**config.mk**
```make
export PLATFORM = asap7
export DESIGN_NAME = multicycle_control
export DESIGN_NICKNAME = d
export VERILOG_FILES = /design/src/rtl/multicycle_control.sv
export SDC_FILE = /design/constraint.sdc
export NUM_CORES = 1
export LEC_CHECK = 0
export BUFFER_PORTS_ARGS = -buffer_cell BUFx4_ASAP7_75t_R
export CORE_MARGIN = 1
export CORE_UTILIZATION = 40
export CORNER = BC
export CTS_CLUSTER_DIAMETER = 8
export DETAILED_ROUTE_END_ITERATION = 8
export GPL_ROUTABILITY_DRIVEN = 0
export PLACE_DENSITY = 0.78
export RECOVER_POWER = 100
export SKIP_CTS_REPAIR_TIMING = 1
export SLEW_MARGIN = 20
export SYNTH_ARGS = -nofsm -noshare
export SYNTH_HDL_FRONTEND = slang
export SYNTH_SLANG_ARGS = --single-unit
```
**constraint.sdc**
```tcl
# times in ps, capacitances in fF
create_clock -name Clk -period 169 [get_ports Clk]
set_input_delay 33.8 -clock Clk [delete_from_list [all_inputs] [get_ports Clk]]
set_output_delay 33.8 -clock Clk [all_outputs]
set_load 2 [all_outputs]
```
**src/rtl/multicycle_control.sv**
```systemverilog
// Main control FSM for the multicycle MIPS core: fetch, decode, execute, memory, writeback.
// Optional macro MC_BNE_EN adds branch-not-equal support through a latched BranchNe flag.
module multicycle_control (
    input  logic       Clk,
    input  logic       Reset,
    input  logic [5:0] Opcode,
    input  logic       Zero,
    input  logic       MemReady,
    output logic       PCWrite,
    output logic       PCWriteCond,
    output logic       PCEn,
    output logic       IorD,
    output logic       MemRead,
    output logic       MemWrite,
    output logic       IRWrite,
    output logic       MemtoReg,
    output logic       RegDst,
    output logic       RegWrite,
    output logic       ALUSrcA,
    output logic [1:0] ALUSrcB,
    output logic [1:0] ALUOp,
    output logic [1:0] PCSource,
    output logic       InstrDone,
    output logic       IllegalOp,
    output logic [3:0] State
);

    localparam logic [5:0] OP_RTYPE = 6'b000000;
    localparam logic [5:0] OP_LW    = 6'b100011;
    localparam logic [5:0] OP_SW    = 6'b101011;
    localparam logic [5:0] OP_BEQ   = 6'b000100;
    localparam logic [5:0] OP_J     = 6'b000010;
    localparam logic [5:0] OP_ADDI  = 6'b001000;
`ifdef MC_BNE_EN
    localparam logic [5:0] OP_BNE   = 6'b000101;
`endif

    typedef enum logic [3:0] {
        S_FETCH  = 4'd0,
        S_DECODE = 4'd1,
        S_MEMADR = 4'd2,
        S_MEMRD  = 4'd3,
        S_MEMWB  = 4'd4,
        S_MEMWR  = 4'd5,
        S_EXEC   = 4'd6,
        S_ALUWB  = 4'd7,
        S_BRANCH = 4'd8,
        S_JUMP   = 4'd9,
        S_ADDIEX = 4'd10,
        S_ADDIWB = 4'd11
    } state_t;

    state_t r_state;
    state_t w_next;
    logic   w_illegal;
    logic   w_taken;

    logic       w_pc_write;
    logic       w_pc_write_cond;
    logic       w_iord;
    logic       w_mem_read;
    logic       w_mem_write;
    logic       w_ir_write;
    logic       w_memto_reg;
    logic       w_reg_dst;
    logic       w_reg_write;
    logic       w_alu_src_a;
    logic [1:0] w_alu_src_b;
    logic [1:0] w_alu_op;
    logic [1:0] w_pc_source;
    logic       w_instr_done;

`ifdef MC_BNE_EN
    logic r_branch_ne;
`endif

    always_ff @(posedge Clk) begin
        if (Reset) begin
            r_state <= S_FETCH;
`ifdef MC_BNE_EN
            r_branch_ne <= 1'b0;
`endif
        end else begin
            r_state <= w_next;
`ifdef MC_BNE_EN
            if (r_state == S_DECODE) begin
                r_branch_ne <= (Opcode == OP_BNE);
            end
`endif
        end
    end

    // Next state; IllegalOp is a Mealy-style pulse in the cycle that abandons the instruction.
    always_comb begin
        w_next    = S_FETCH;
        w_illegal = 1'b0;
        case (r_state)
            S_FETCH:  w_next = MemReady ? S_DECODE : S_FETCH;
            S_DECODE: begin
                case (Opcode)
                    OP_LW, OP_SW: w_next = S_MEMADR;
                    OP_RTYPE:     w_next = S_EXEC;
                    OP_BEQ:       w_next = S_BRANCH;
`ifdef MC_BNE_EN
                    OP_BNE:       w_next = S_BRANCH;
`endif
                    OP_J:         w_next = S_JUMP;
                    OP_ADDI:      w_next = S_ADDIEX;
                    default: begin
                        w_next    = S_FETCH;
                        w_illegal = 1'b1;
                    end
                endcase
            end
            S_MEMADR: begin
                if (Opcode == OP_LW) begin
                    w_next = S_MEMRD;
                end else if (Opcode == OP_SW) begin
                    w_next = S_MEMWR;
                end else begin
                    w_next    = S_FETCH;
                    w_illegal = 1'b1;
                end
            end
            S_MEMRD:  w_next = MemReady ? S_MEMWB : S_MEMRD;
            S_MEMWB:  w_next = S_FETCH;
            S_MEMWR:  w_next = MemReady ? S_FETCH : S_MEMWR;
            S_EXEC:   w_next = S_ALUWB;
            S_ALUWB:  w_next = S_FETCH;
            S_BRANCH: w_next = S_FETCH;
            S_JUMP:   w_next = S_FETCH;
            S_ADDIEX: w_next = S_ADDIWB;
            S_ADDIWB: w_next = S_FETCH;
            default: begin
                w_next    = S_FETCH;
                w_illegal = 1'b1;
            end
        endcase
    end

    always_comb begin
        w_pc_write      = 1'b0;
        w_pc_write_cond = 1'b0;
        w_iord          = 1'b0;
        w_mem_read      = 1'b0;
        w_mem_write     = 1'b0;
        w_ir_write      = 1'b0;
        w_memto_reg     = 1'b0;
        w_reg_dst       = 1'b0;
        w_reg_write     = 1'b0;
        w_alu_src_a     = 1'b0;
        w_alu_src_b     = 2'b00;
        w_alu_op        = 2'b00;
        w_pc_source     = 2'b00;
        w_instr_done    = 1'b0;
        case (r_state)
            S_FETCH: begin
                w_mem_read  = 1'b1;
                w_alu_src_b = 2'b01;
                w_ir_write  = MemReady;
                w_pc_write  = MemReady;
            end
            S_DECODE: w_alu_src_b = 2'b11;
            S_MEMADR: begin
                w_alu_src_a = 1'b1;
                w_alu_src_b = 2'b10;
            end
            S_MEMRD: begin
                w_mem_read = 1'b1;
                w_iord     = 1'b1;
            end
            S_MEMWB: begin
                w_memto_reg  = 1'b1;
                w_reg_write  = 1'b1;
                w_instr_done = 1'b1;
            end
            S_MEMWR: begin
                w_mem_write  = 1'b1;
                w_iord       = 1'b1;
                w_instr_done = MemReady;
            end
            S_EXEC: begin
                w_alu_src_a = 1'b1;
                w_alu_op    = 2'b10;
            end
            S_ALUWB: begin
                w_reg_dst    = 1'b1;
                w_reg_write  = 1'b1;
                w_instr_done = 1'b1;
            end
            S_BRANCH: begin
                w_alu_src_a     = 1'b1;
                w_alu_op        = 2'b01;
                w_pc_source     = 2'b01;
                w_pc_write_cond = 1'b1;
                w_instr_done    = 1'b1;
            end
            S_JUMP: begin
                w_pc_source  = 2'b10;
                w_pc_write   = 1'b1;
                w_instr_done = 1'b1;
            end
            S_ADDIEX: begin
                w_alu_src_a = 1'b1;
                w_alu_src_b = 2'b10;
            end
            S_ADDIWB: begin
                w_reg_write  = 1'b1;
                w_instr_done = 1'b1;
            end
            default: begin
                w_pc_write = 1'b0;
            end
        endcase
    end

`ifdef MC_BNE_EN
    assign w_taken = Zero ^ r_branch_ne;
`else
    assign w_taken = Zero;
`endif

    // State-changing strobes are gated by Reset so a reset mid-instruction corrupts nothing.
    assign PCWrite     = w_pc_write & ~Reset;
    assign PCEn        = (w_pc_write | (w_pc_write_cond & w_taken)) & ~Reset;
    assign IRWrite     = w_ir_write & ~Reset;
    assign MemWrite    = w_mem_write & ~Reset;
    assign RegWrite    = w_reg_write & ~Reset;
    assign PCWriteCond = w_pc_write_cond;
    assign IorD        = w_iord;
    assign MemRead     = w_mem_read;
    assign MemtoReg    = w_memto_reg;
    assign RegDst      = w_reg_dst;
    assign ALUSrcA     = w_alu_src_a;
    assign ALUSrcB     = w_alu_src_b;
    assign ALUOp       = w_alu_op;
    assign PCSource    = w_pc_source;
    assign InstrDone   = w_instr_done;
    assign IllegalOp   = w_illegal;
    assign State       = r_state;

endmodule

```
* Yosys cells after proc, flatten, opt, wreduce, memory -nomap -nowiden
Index checks and enable logic that the tools add are counted.
Widths: inputs -> output; s select.
** Word-level totals
- Flip-flop bits (word level) :: 4
- Output and inout port bits :: 23
- Input bits :: 10
- Word-level logic and storage cells :: 61
** Cells by class
- Reductions and logical operators :: 11
- Eq/ne operators :: 16
- Multiplexer cells :: 25
- Bitwise gates (word level) :: 8
** Operators by type and width (number)
- $pmux 4 s7 :: 1
- $pmux 4 s5 :: 1
- $eq 4x3->1 const B :: 4
- $eq 4x4->1 const B :: 4
- $mux 1 :: 13
- $eq 6x6->1 const B :: 2
- $mux 3 :: 4
- $reduce_or 10->1 :: 1
- $eq 4x2->1 const B :: 2
- $pmux 2 s2 :: 2
- $reduce_or 2->1 :: 4
- $and 1x1->1 :: 6
- $eq 6x2->1 const B :: 1
- $eq 6x3->1 const B :: 1
- $eq 6x4->1 const B :: 1
- $logic_not 6->1 :: 1
- $pmux 2 s3 :: 1
- $reduce_or 6->1 :: 1
- $reduce_or 5->1 :: 1
- $eq 4x1->1 const B :: 1
- $logic_not 4->1 :: 1
- $pmux 1 s2 :: 2
- $reduce_or 4->1 :: 1
- $pmux 1 s3 :: 1
- other kinds (3) :: 3

* Logic depth before layout (Yosys ltp)
Gate-level depths: netlist (run 1).
- Depth in word-level cells :: 5
- Gate-level depth with buffers :: 6
- Depth with buffers taken out :: 5

* Least setup slack after synthesis (run 1)
OpenSTA, ideal clock, no wires.
- Path type :: input to output
- Start :: input Opcode[1]
- End :: output IllegalOp
- Stages on the path :: 5
- Arrival time :: 133.9 ps
- Slack :: 1.3 ps
- Data required time :: 135.2 ps
- Buffers on the path :: 1
- Cell sequence :: BUFx4f XNOR2x2 OR3x1 AND5x1 OR3x1
** On the way
- Word-level cells in the longest chain between the ends :: 4
- Elaborated cells between the ends (all ways) :: 11
- Classes of those cells :: eq/ne (5); mux (4); reduce/logical (2)
** Ends and longest elaborated chain
- from (decl) :: line 6 : input logic [5:0] Opcode,
- $eq 6x6->1, or another cell as far along :: line 100, 116
- $reduce_or 6->1 (no source line) or $mux 1 (tied branches)
- $mux 1, on equally long branches :: line 100, 116
- $pmux 1 s3 (*) :: line 97 : case (r_state)
- to (decl) :: line 24 : output logic IllegalOp,
Mark *: on every way between the ends. The rest lies on a longest branch, timed or not.

* Worst setup path in the final report (run 1)
- Start :: register r_state[1], in the netlist State[1]
- End :: output PCWrite
** On the way
- Word-level cells in the longest chain between the ends :: 3
- Elaborated cells between the ends (all ways) :: 4
- Classes of those cells :: eq/ne (1); mux (1); bitwise (1); reduce/logical (1)
** Ends and longest elaborated chain
- from (decl) :: line 53 : state_t r_state;
- from (signal assigned) :: line 84 : r_state <= w_next;
- $eq 4x4->1 or $logic_not 4->1 (tied branches) :: line 156 : case (r_state)
- $pmux 1 s2 (*) :: line 156
- $and 1x1->1 (*) :: line 224 : assign PCWrite = w_pc_write & ~Reset;
- to (decl) :: line 9 : output logic PCWrite,
Marked as above.

==> results of run 1 <==
## cells in the mapped netlist
cell type	number
INVx5	1
BUFx3	1
AO32x1	2
NAND2x1	4
NOR2x1	4
OA21x2	12
INVx3	1
XNOR2x2	1
AND3x4	1
AO21x1	5
INVx2	1
AND3x1	9
OR4x1	2
DFFHQNx1	4
AND5x1	2
AND2x2	9
OR3x1	6
XOR2x2	2
AOI211x1	1
AND4x1	2
INVx1	7
OR5x1	1
BUFx2	2
BUFx4f	2
AOI21x1	2
OAI21x1	4
OA211x2	2
AND2x4	1
BUFx6f	4
NOR3x1	1
## power breakdown
| part | switching (W) | internal (W) | leakage, nW |
|---|---|---|---|
| clock | 0.0000143 | 0.0000233 | 0.130 |
| sequential | 0.00000116 | 0.0000374 | 0.701 |
| combinational | 0.0000333 | 0.0000496 | 15.5 |
| total | 0.0000488 | 0.000110 | 16.3 |
## area by class of cell
cell class | instances | share of cell area
Inverter | 10 | 0.0295
Multi-Input combinational cell | 73 | 0.436
Timing Repair Buffer | 67 | 0.401
Clock buffer | 3 | 0.0120
Sequential cell | 4 | 0.0646
Tap cell | 36 | 0.0575
## worst max-delay path: stages (launching register included)
cell and delay (ps):
DFFHQNx1 44, BUFx3 19, AND3x1 20, AND3x1 23
OA21x2 19, BUFx6f 12
## stage by stage
step	power (W)	hold WS (ps)
2_1_floorplan	0.0000807	54.0
3_3_place_gp	0.000110	74.2
5_1_grt	0.000164	49.2
4_1_cts	0.000148	49.0
6_report	0.000159	49.6
3_5_place_dp	0.000111	74.5
## cells in the final DEF, fill, tap and decap left out, drive strengths merged, types with 4 or more instances in the layout
cell type   n
AND3       10
DFFHQN      4
NAND2       4
AND2       10
OAI21       4
NOR2        4
OR3         6
INV        10
AO21        5
OA21       12
BUF        70
## cell families (layout without fill, tap and decap cells)
kind of cell    count (synthesis)  count (layout)  synth area share
buf+inv                        19              80             0.154
xor+xnor                        3               3            0.0467
simple gates                   42              42             0.395
flops                           4               4             0.113
compound gates                 28              28             0.291
## worst max-delay path by stage
| stage | startpoint | end | slack, ps | cells past startpoint |
|---|---|---|---|---|
| after floorplan | Opcode[1] | IllegalOp | 1 | 5 |
| after CTS | State[0] | IllegalOp | -34 | 5 |
| after global placement | Opcode[1] | IllegalOp | -17 | 6 |
| final | State[1] | PCWrite | -28 | 5 |
| after global routing | State[1] | PCWrite | -33 | 5 |
| after detailed placement | Opcode[5] | IllegalOp | -19 | 6 |
## metal layers
layer	global-route usage	vias up	part of all wire	wire, um
M4	0.0209	8	0.090	27
M2	0.138	601	0.33	100
M1	-	460	-	-
M7	0	-	0	0
M6	0	0	0	0
M5	0.0179	0	0.017	5
M3	0.156	68	0.55	165
==> impl_metrics.py, run 1 <==
metrics = {
    "sta": {
        "max_freq_ghz": 5.08,
        "fin_worst_skew_ps": 0.976,
        "fin_crit_sh": 1.16,
        "finalSetupViolations": 18,
        "worstMarginPinSlew_ps": 31.0,
        "setup_tns_ps": -311,
        "worst_slack_ps": -27.7,
        "hold_viol": 0,
        "rsz0062_at_grt": "true",
        "period_needed_ps": 197,
        "finalMaxSlewViolations": 0,
        "slew_headroom": 0.903,
    },
    "place": {
        "io_buffers": 32,
        "dp_slack_ps": -19.4,
        "dp_hpwl_um": 233,
        "place_area_sq_um": 16.1,
        "place_inst": 182,
    },
    "worst_setup_path": {
        "r2r_start": "State[2]",
        "r2r_cells": 6,
        "cp-start-kind": "register",
        "crit_path_end_kind": "output pin",
        "rrSetupSlack_ps": 4,
        "crit_required_ps": 135,
        "cp.arrival_ps": 163,
        "r2r_end": "State[2]",
        "path_max_fanout": 4,
        "crit_type": "register to output pin",
    },
    "yosys": {
        "synthTopCellsByArea": "OA21x2 (12%), DFFHQNx1 (11%), AND2x2 (7.6%), AND3x1 (7.6%), BUFx6f (5.7%)",
        "syn_nets": 106,
        "synth.avg_cell_area_sq_um": 0.107,
        "synth_top_area_frac": 0.119,
        "synthCells": 96,
        "ys_ff_latch": 4,
        "yosys_warnings": 1,
        "netlist_area_sq_um": 10.3,
        "synth.distinct_cells": 30,
        "ys_seq_area_frac": 0.113,
        "yosysTopAreaCell": "OA21x2",
    },
    "finish": {
        "fillerInstances": 124,
        "multiInputGateArea_sq_um": 7.96,
        "regArea_sq_um": 1.18,
        "largest_reg_flops": 4,
        "fin_nets": 169,
        "fin_cells": 193,
        "final_core_util": 0.749,
        "diodes": 0,
        "drive_above_1_share": 0.662,
        "syn_to_final_growth_pct": 77.2,
        "final_area_sq_um": 18.3,
    },
    "floorplan": {
        "die_x_um": 7.08,
        "io_pins": 33,
        "start_util": 0.422,
        "die_h_um": 7.08,
        "design.die.area_sq_um": 50.1,
        "row_count": 18,
        "core-area_sq_um": 24.4,
    },
    "clock_network": {
        "cts-buffers-inserted": 3,
        "cts_tree": "done",
        "clkTransAtPathRegs_ps": 7,
        "clk_latency_ps": 25,
        "clockBufferDepth": 2,
        "cts_root_buf": "BUFx2",
        "htreeDepth": 1,
        "clkSinkCount": 4,
    },
    "global_routing": {
        "grt_pass1_vias": 1068,
        "grtUsageTotal": 0.0694,
        "grt_pass1_wl_um": 458,
        "overflow": 0,
        "grt_max_degree": 13,
    },
    "detailed_routing": {
        "via_per_inst": 5.89,
        "drt_pass1_iterations": 2,
        "wl_per_cell_um": 1.55,
        "drt-initial-drc-count": 11,
        "totalWireLength_um": 299,
        "ant_nets": 0,
        "drc": 0,
        "route.vias.total": 1137,
    },
    "outcome": {
        "status": "finished, violations left",
        "violations": "setup timing",
    },
    "worst_hold_path": {
        "holdPathStages": 4,
        "hold_class": "primary input to register",
        "holdPathEnd": "State[1]",
        "hold_start": "MemReady",
    },
    "power": {
        "p_leak_nw": 16.3,
        "power_density_nw_per_um2": 8710,
        "peakVddDrop_mv": 3.40,
    },
    "job": {
        "maxCapViolCount": 0,
    },
}
Note: power is estimated with default switching activity, not from simulation.
==> run 2, diff against run 1 <==
--- a/config.mk
+++ b/config.mk
@@ -7,12 +7,12 @@
 export LEC_CHECK = 0
 export BUFFER_PORTS_ARGS = -buffer_cell BUFx4_ASAP7_75t_R
 export CORE_MARGIN = 1
-export CORE_UTILIZATION = 40
+export CORE_UTILIZATION = 49
 export CORNER = BC
 export CTS_CLUSTER_DIAMETER = 8
 export DETAILED_ROUTE_END_ITERATION = 8
 export GPL_ROUTABILITY_DRIVEN = 0
-export PLACE_DENSITY = 0.78
+export PLACE_DENSITY = 0.91
 export RECOVER_POWER = 100
 export SKIP_CTS_REPAIR_TIMING = 1
 export SLEW_MARGIN = 20
==> run 2 against run 1 <==
Against the previous run:
- the flow still finishes with violations (setup timing)
- largest power group unchanged
- sequential power is essentially flat
- die area shrank 13%
- via count grew 0.18%
- design area shrank 4.7%
- global-route usage grew 1.6 points
- register-to-register slack is essentially flat
- highest routed layer unchanged
- clock power grew 5.6%
==> impl_metrics.py, run 2 (synthesis gave the netlist of run 1 again) <==
metrics = {
    "outcome": {
        "status": "finished, violations left",
        "violations": "setup timing",
    },
    "floorplan": {
        "row_count": 16,
        "design.die.area_sq_um": 43.4,
        "start_util": 0.526,
        "io_pins": 33,
        "die_x_um": 6.59,
        "die_h_um": 6.59,
        "core-area_sq_um": 19.6,
    },
    "global_routing": {
        "grt_use_m3": 0.192,
        "grt_pass1_vias": 1024,
        "grt_pass1_wl_um": 461,
        "top_usage_layer": "M3",
        "grt_max_degree": 12,
        "overflow": 0,
        "m4_usage": 0.0228,
        "use_m2": 0.164,
        "grtUsageTotal": 0.0851,
    },
    "worst_setup_path": {
        "crit_type": "register to output pin",
        "r2r_end": "State[2]",
        "path_max_fanout": 5,
        "critPathMaxStageDelay_ps": 42,
        "crit_path_end_kind": "output pin",
        "crit_required_ps": 135,
        "r2r_start": "State[3]",
        "startpoint": "State[2]",
        "crit_chain": "BUFx3 > INVx2 > AND2x2 > AND3x1 > OA21x2 > BUFx4",
        "cp-start-kind": "register",
        "cp.depth": 6,
        "crit_end": "RegWrite",
        "r2r_cells": 7,
        "rrSetupSlack_ps": 3,
        "critPathTopFamily": "buffers and inverters",
        "critPathSlowestCell": "DFFHQNx1",
        "cp.arrival_ps": 170,
        "path_buf_inv": 3,
    },
    "detailed_routing": {
        "via_per_inst": 6.16,
        "wl_per_cell_um": 1.79,
        "totalWireLength_um": 331,
        "drt_pass1_iterations": 4,
        "drc": 0,
        "route.vias.total": 1139,
        "drt-initial-drc-count": 11,
        "ant_nets": 0,
    },
    "finish": {
        "final_area_sq_um": 17.4,
        "largest_reg_flops": 4,
        "drive_above_1_share": 0.660,
        "fin_nets": 165,
        "mostFrequentLayoutCells": "BUFx4 (24), BUFx3 (24), OA21x2 (12)",
        "syn_to_final_growth_pct": 68.9,
        "diodes": 0,
    },
    "worst_hold_path": {
        "hold_start": "MemReady",
        "hold_class": "primary input to register",
        "holdPathStages": 4,
    },
    "job": {
        "maxCapViolCount": 0,
    },
    "sta": {
        "whs_ps": 51.6,
        "finalSetupViolations": 17,
        "worst_slack_ps": -34.7,
        "setup_tns_ps": -415,
        "fin_worst_skew_ps": 1.02,
        "finalMaxSlewViolations": 0,
        "worstMarginPinSlew_ps": 30.2,
        "hold_viol": 0,
        "fin_crit_sh": 1.21,
        "rsz0062_at_grt": "true",
        "period_needed_ps": 204,
        "slew_headroom": 0.906,
        "max_freq_ghz": 4.91,
    },
    "clock_network": {
        "clk_latency_ps": 26,
        "cts-buffers-inserted": 3,
        "clkTransAtPathRegs_ps": 8,
        "htreeDepth": 1,
        "cts_root_buf": "BUFx2",
        "clkSinkCount": 4,
        "cts_tree": "done",
        "clockBufferDepth": 2,
    },
    "place": {
        "io_buffers": 32,
        "dp_hpwl_um": 242,
        "place_area_sq_um": 15.9,
    },
    "power": {
        "p_leak_nw": 15.6,
        "peakVddDrop_mv": 2.59,
        "power_density_nw_per_um2": 9170,
    },
}
==> run 2: cell count changes in the layout (fill, tap and decap cells not counted), moves of 2 or more <==
cell / previous run / this run
BUFx6f: 19 / 10
AND3x4: 3 / 1
BUFx4: 19 / 24
AND3x1: 7 / 9
==> run 2: stage by stage <==
stage | worst slack (ps) | total power, W | util | cells
floorplan | 1.33 | 0.0000807 | - | 96
global placement | -17.0 | 0.000113 | 0.813 | 176
detailed placement | -18.8 | 0.000114 | 0.813 | 176
CTS | -33.2 | 0.000151 | 0.824 | 179
global route | -38.0 | 0.000164 | 0.888 | 185
finish | -34.7 | 0.000160 | 0.888 | 185
==> run 2: worst reg2reg max path: cells and delay by family (launching register included) <==
kind | cells | stage delay [ps]
buffers and inverters | 2 | 32
and+or+nand+nor | 4 | 67
DFF | 1 | 42
AOI/OAI and AO/OA | 1 | 17
==> run 2: power by group <==
| group | internal [W] | switching [W] | leakage [nW] |
|---|---|---|---|
| Combinational | 0.0000475 | 0.0000340 | 14.7 |
| Clock | 0.0000234 | 0.0000162 | 0.130 |
| Sequential | 0.0000373 | 0.00000108 | 0.701 |
==> run 2: area by class of cell <==
class | instances | area [sq um]
Timing Repair Buffer | 63 | 6.74
Inverter | 10 | 0.554
Sequential cell | 4 | 1.18
Multi-Input combinational cell | 73 | 7.79
Clock buffer | 3 | 0.219
Fill cell | 86 | 2.19
Tap cell | 32 | 0.933
==> run 2: per-layer routing <==
layer  wire, um  share of wire
M7            0              0
M4           37           0.11
M6            0              0
M5            8          0.024
M3          181           0.55
M2          105           0.32
==> run 2: worst min-delay path by stage <==
stage | end | slack [ps]
CTS | State[1] | 49
finish | State[1] | 52
global route | State[1] | 52
floorplan | State[1] | 54
global placement | State[3] | 71
detailed placement | State[3] | 72
==> run 3, diff against run 2 <==
--- a/config.mk
+++ b/config.mk
@@ -6,6 +6,7 @@
 export NUM_CORES = 1
 export LEC_CHECK = 0
 export BUFFER_PORTS_ARGS = -buffer_cell BUFx4_ASAP7_75t_R
+export CORE_ASPECT_RATIO = 1.2
 export CORE_MARGIN = 1
 export CORE_UTILIZATION = 49
 export CORNER = BC
==> constraint.sdc (replaced) <==
# times in ps, capacitances in fF
create_clock -name Clk -period 190 [get_ports Clk]
set_input_delay 38 -clock Clk [delete_from_list [all_inputs] [get_ports Clk]]
set_output_delay 38 -clock Clk [all_outputs]
set_load 2 [all_outputs]
==> run 3 against run 2 <==
Against the previous run:
- the run still ends with setup timing unresolved
- design area down 2.2%
- routed wire length shrank 6.0%
- clock-buffer cell count unchanged
- highest routed layer unchanged
- sequential share of layout area up 0.32 points
- worst setup slack better by 26 ps
- global-route usage fell by 0.36 points
- cell count increased by 0.54%
- die area rose by 0.16%
==> impl_metrics.py, run 3 (synthesis gave the netlist of run 1 again) <==
metrics = {
    "detailed_routing": {
        "drt_pass1_iterations": 2,
        "via_per_inst": 6.20,
        "wl_per_cell_um": 1.67,
        "drc": 0,
        "ant_nets": 0,
        "route.vias.total": 1154,
        "totalWireLength_um": 311,
        "drt-initial-drc-count": 20,
    },
    "worst_setup_path": {
        "crit_required_ps": 152,
        "crit_type": "register to output pin",
        "path_buf_inv": 2,
        "cp-start-kind": "register",
        "critPathSlowestCell": "DFFHQNx2",
        "crit_path_end_kind": "output pin",
        "critPathTopFamily": "simple AND/OR/NAND/NOR gates",
        "path_max_fanout": 7,
        "critPathMaxStageDelay_ps": 49,
        "crit_chain": "INVx3 > AND2x4 > AND5x1 > OR3x1 > BUFx4f",
        "cp.arrival_ps": 161,
    },
    "job": {
        "maxCapViolCount": 0,
    },
    "finish": {
        "final_core_util": 0.843,
        "fillerInstances": 91,
        "final_common_cell": "BUFx3",
        "mostFrequentLayoutCells": "BUFx3 (25), BUFx4 (24), OA21x2 (12)",
        "fin_nets": 162,
        "drive_above_1_share": 0.667,
        "syn_to_final_growth_pct": 65.2,
        "diodes": 0,
        "largest_reg_flops": 4,
        "fin_cells": 186,
    },
    "global_routing": {
        "grt_pass1_vias": 1072,
        "grt_max_degree": 11,
        "grt_pass1_wl_um": 450,
        "grtUsageTotal": 0.0814,
        "overflow": 0,
    },
    "power": {
        "power_frac_seq": 0.252,
        "total_power_w": 0.000139,
        "swShare": 0.320,
        "p_sw_w": 0.0000444,
        "combPwrFrac": 0.500,
        "pwr-share-clk": 0.248,
        "power_density_nw_per_um2": 8160,
        "p_leak_nw": 14.4,
        "internal_power_w": 0.0000945,
        "peakVddDrop_mv": 3.37,
    },
    "outcome": {
        "violations": "setup timing",
        "status": "finished, violations left",
    },
    "clock_network": {
        "clkSinkCount": 4,
        "cts_tree": "done",
        "htreeDepth": 1,
        "clk_latency_ps": 25,
        "cts_root_buf": "BUFx2",
        "cts-buffers-inserted": 3,
        "clkTransAtPathRegs_ps": 8,
        "clockBufferDepth": 2,
    },
    "sta": {
        "period_needed_ps": 199,
        "worst_slack_ps": -8.88,
        "slew_headroom": 0.897,
        "hold_viol": 0,
        "fin_crit_sh": 1.05,
        "max_freq_ghz": 5.03,
        "finalSetupViolations": 12,
        "rsz0062_at_grt": "true",
        "finalMaxSlewViolations": 0,
        "fin_worst_skew_ps": 0.787,
        "worstMarginPinSlew_ps": 33.0,
    },
    "floorplan": {
        "io_pins": 33,
        "die_x_um": 6.19,
        "core-area_sq_um": 20.2,
        "row_count": 18,
        "die_h_um": 7.02,
        "design.die.area_sq_um": 43.4,
        "start_util": 0.510,
    },
    "place": {
        "place_inst": 177,
        "dp_hpwl_um": 238,
        "io_buffers": 32,
    },
    "worst_hold_path": {
        "hold_class": "primary input to register",
    },
}
## run 3: changes by cell type in the layout (fill, tap and decap cells not counted), sizes merged
| cell | before | now |
|---|---|---|
| BUF | 66 | 63 |
## run 3: per-layer routing
metal	vias to the layer above	GRT usage	wire length, um
M5	0	0.0236	6
M3	97	0.204	178
M7	-	0	0
M2	597	0.140	95
M6	0	0	0
M4	14	0.0186	30
M1	446	-	-
## run 3: cell type report
type	count	area [sq um]	area share
well taps	36	1.05	0.0616
multi-input cells	73	7.90	0.464
flip-flops and latches	4	1.21	0.0711
inverters	10	0.554	0.0325
clock buffers	3	0.219	0.0128
repair buffers	60	6.09	0.358
## run 3: power by group through the flow
| stage | Sequential [W] | Combinational [W] | Clock (W) |
|---|---|---|---|
| 3_5_place_dp | 0.0000352 | 0.0000636 | 0 |
| 6_report | 0.0000350 | 0.0000695 | 0.0000344 |
| 4_1_cts | 0.0000346 | 0.0000637 | 0.0000334 |
| 3_3_place_gp | 0.0000352 | 0.0000626 | 0 |
| 2_1_floorplan | 0.0000353 | 0.0000365 | 0 |
| 5_1_grt | 0.0000350 | 0.0000714 | 0.0000354 |
## run 3: per-stage QoR
stage / TNS, ps / worst slack, ps / cell area (sq um) / hold WS [ps]
2_1_floorplan: 0 / 13.9 / 10.3 / 58.2
3_3_place_gp: -4.86 / -4.86 / 15.6 / 73.4
3_5_place_dp: -5.78 / -5.78 / 15.6 / 74.1
4_1_cts: -140 / -16.2 / 15.8 / 53.7
5_1_grt: -116 / -11.3 / 17.0 / 55.9
6_report: -81.3 / -8.88 / 17.0 / 55.8
## run 3: worst reg2reg max path, stage delays in order, from the launching register on
cell and delay [ps]:
DFFHQNx2 50, BUFx3 20, BUFx3 16, AND2x2 18, AND2x2 15, AO21x1 15
AO32x1 23, OA21x2 18
## run 3: final timing paths
kind,from,endpoint,slack [ps],cells past startpoint
min reg2reg,State[2],State[3],72,2
max reg2reg,State[2],State[2],12,7
max,State[0],IllegalOp,-9,5
min,Opcode[3],State[1],56,4
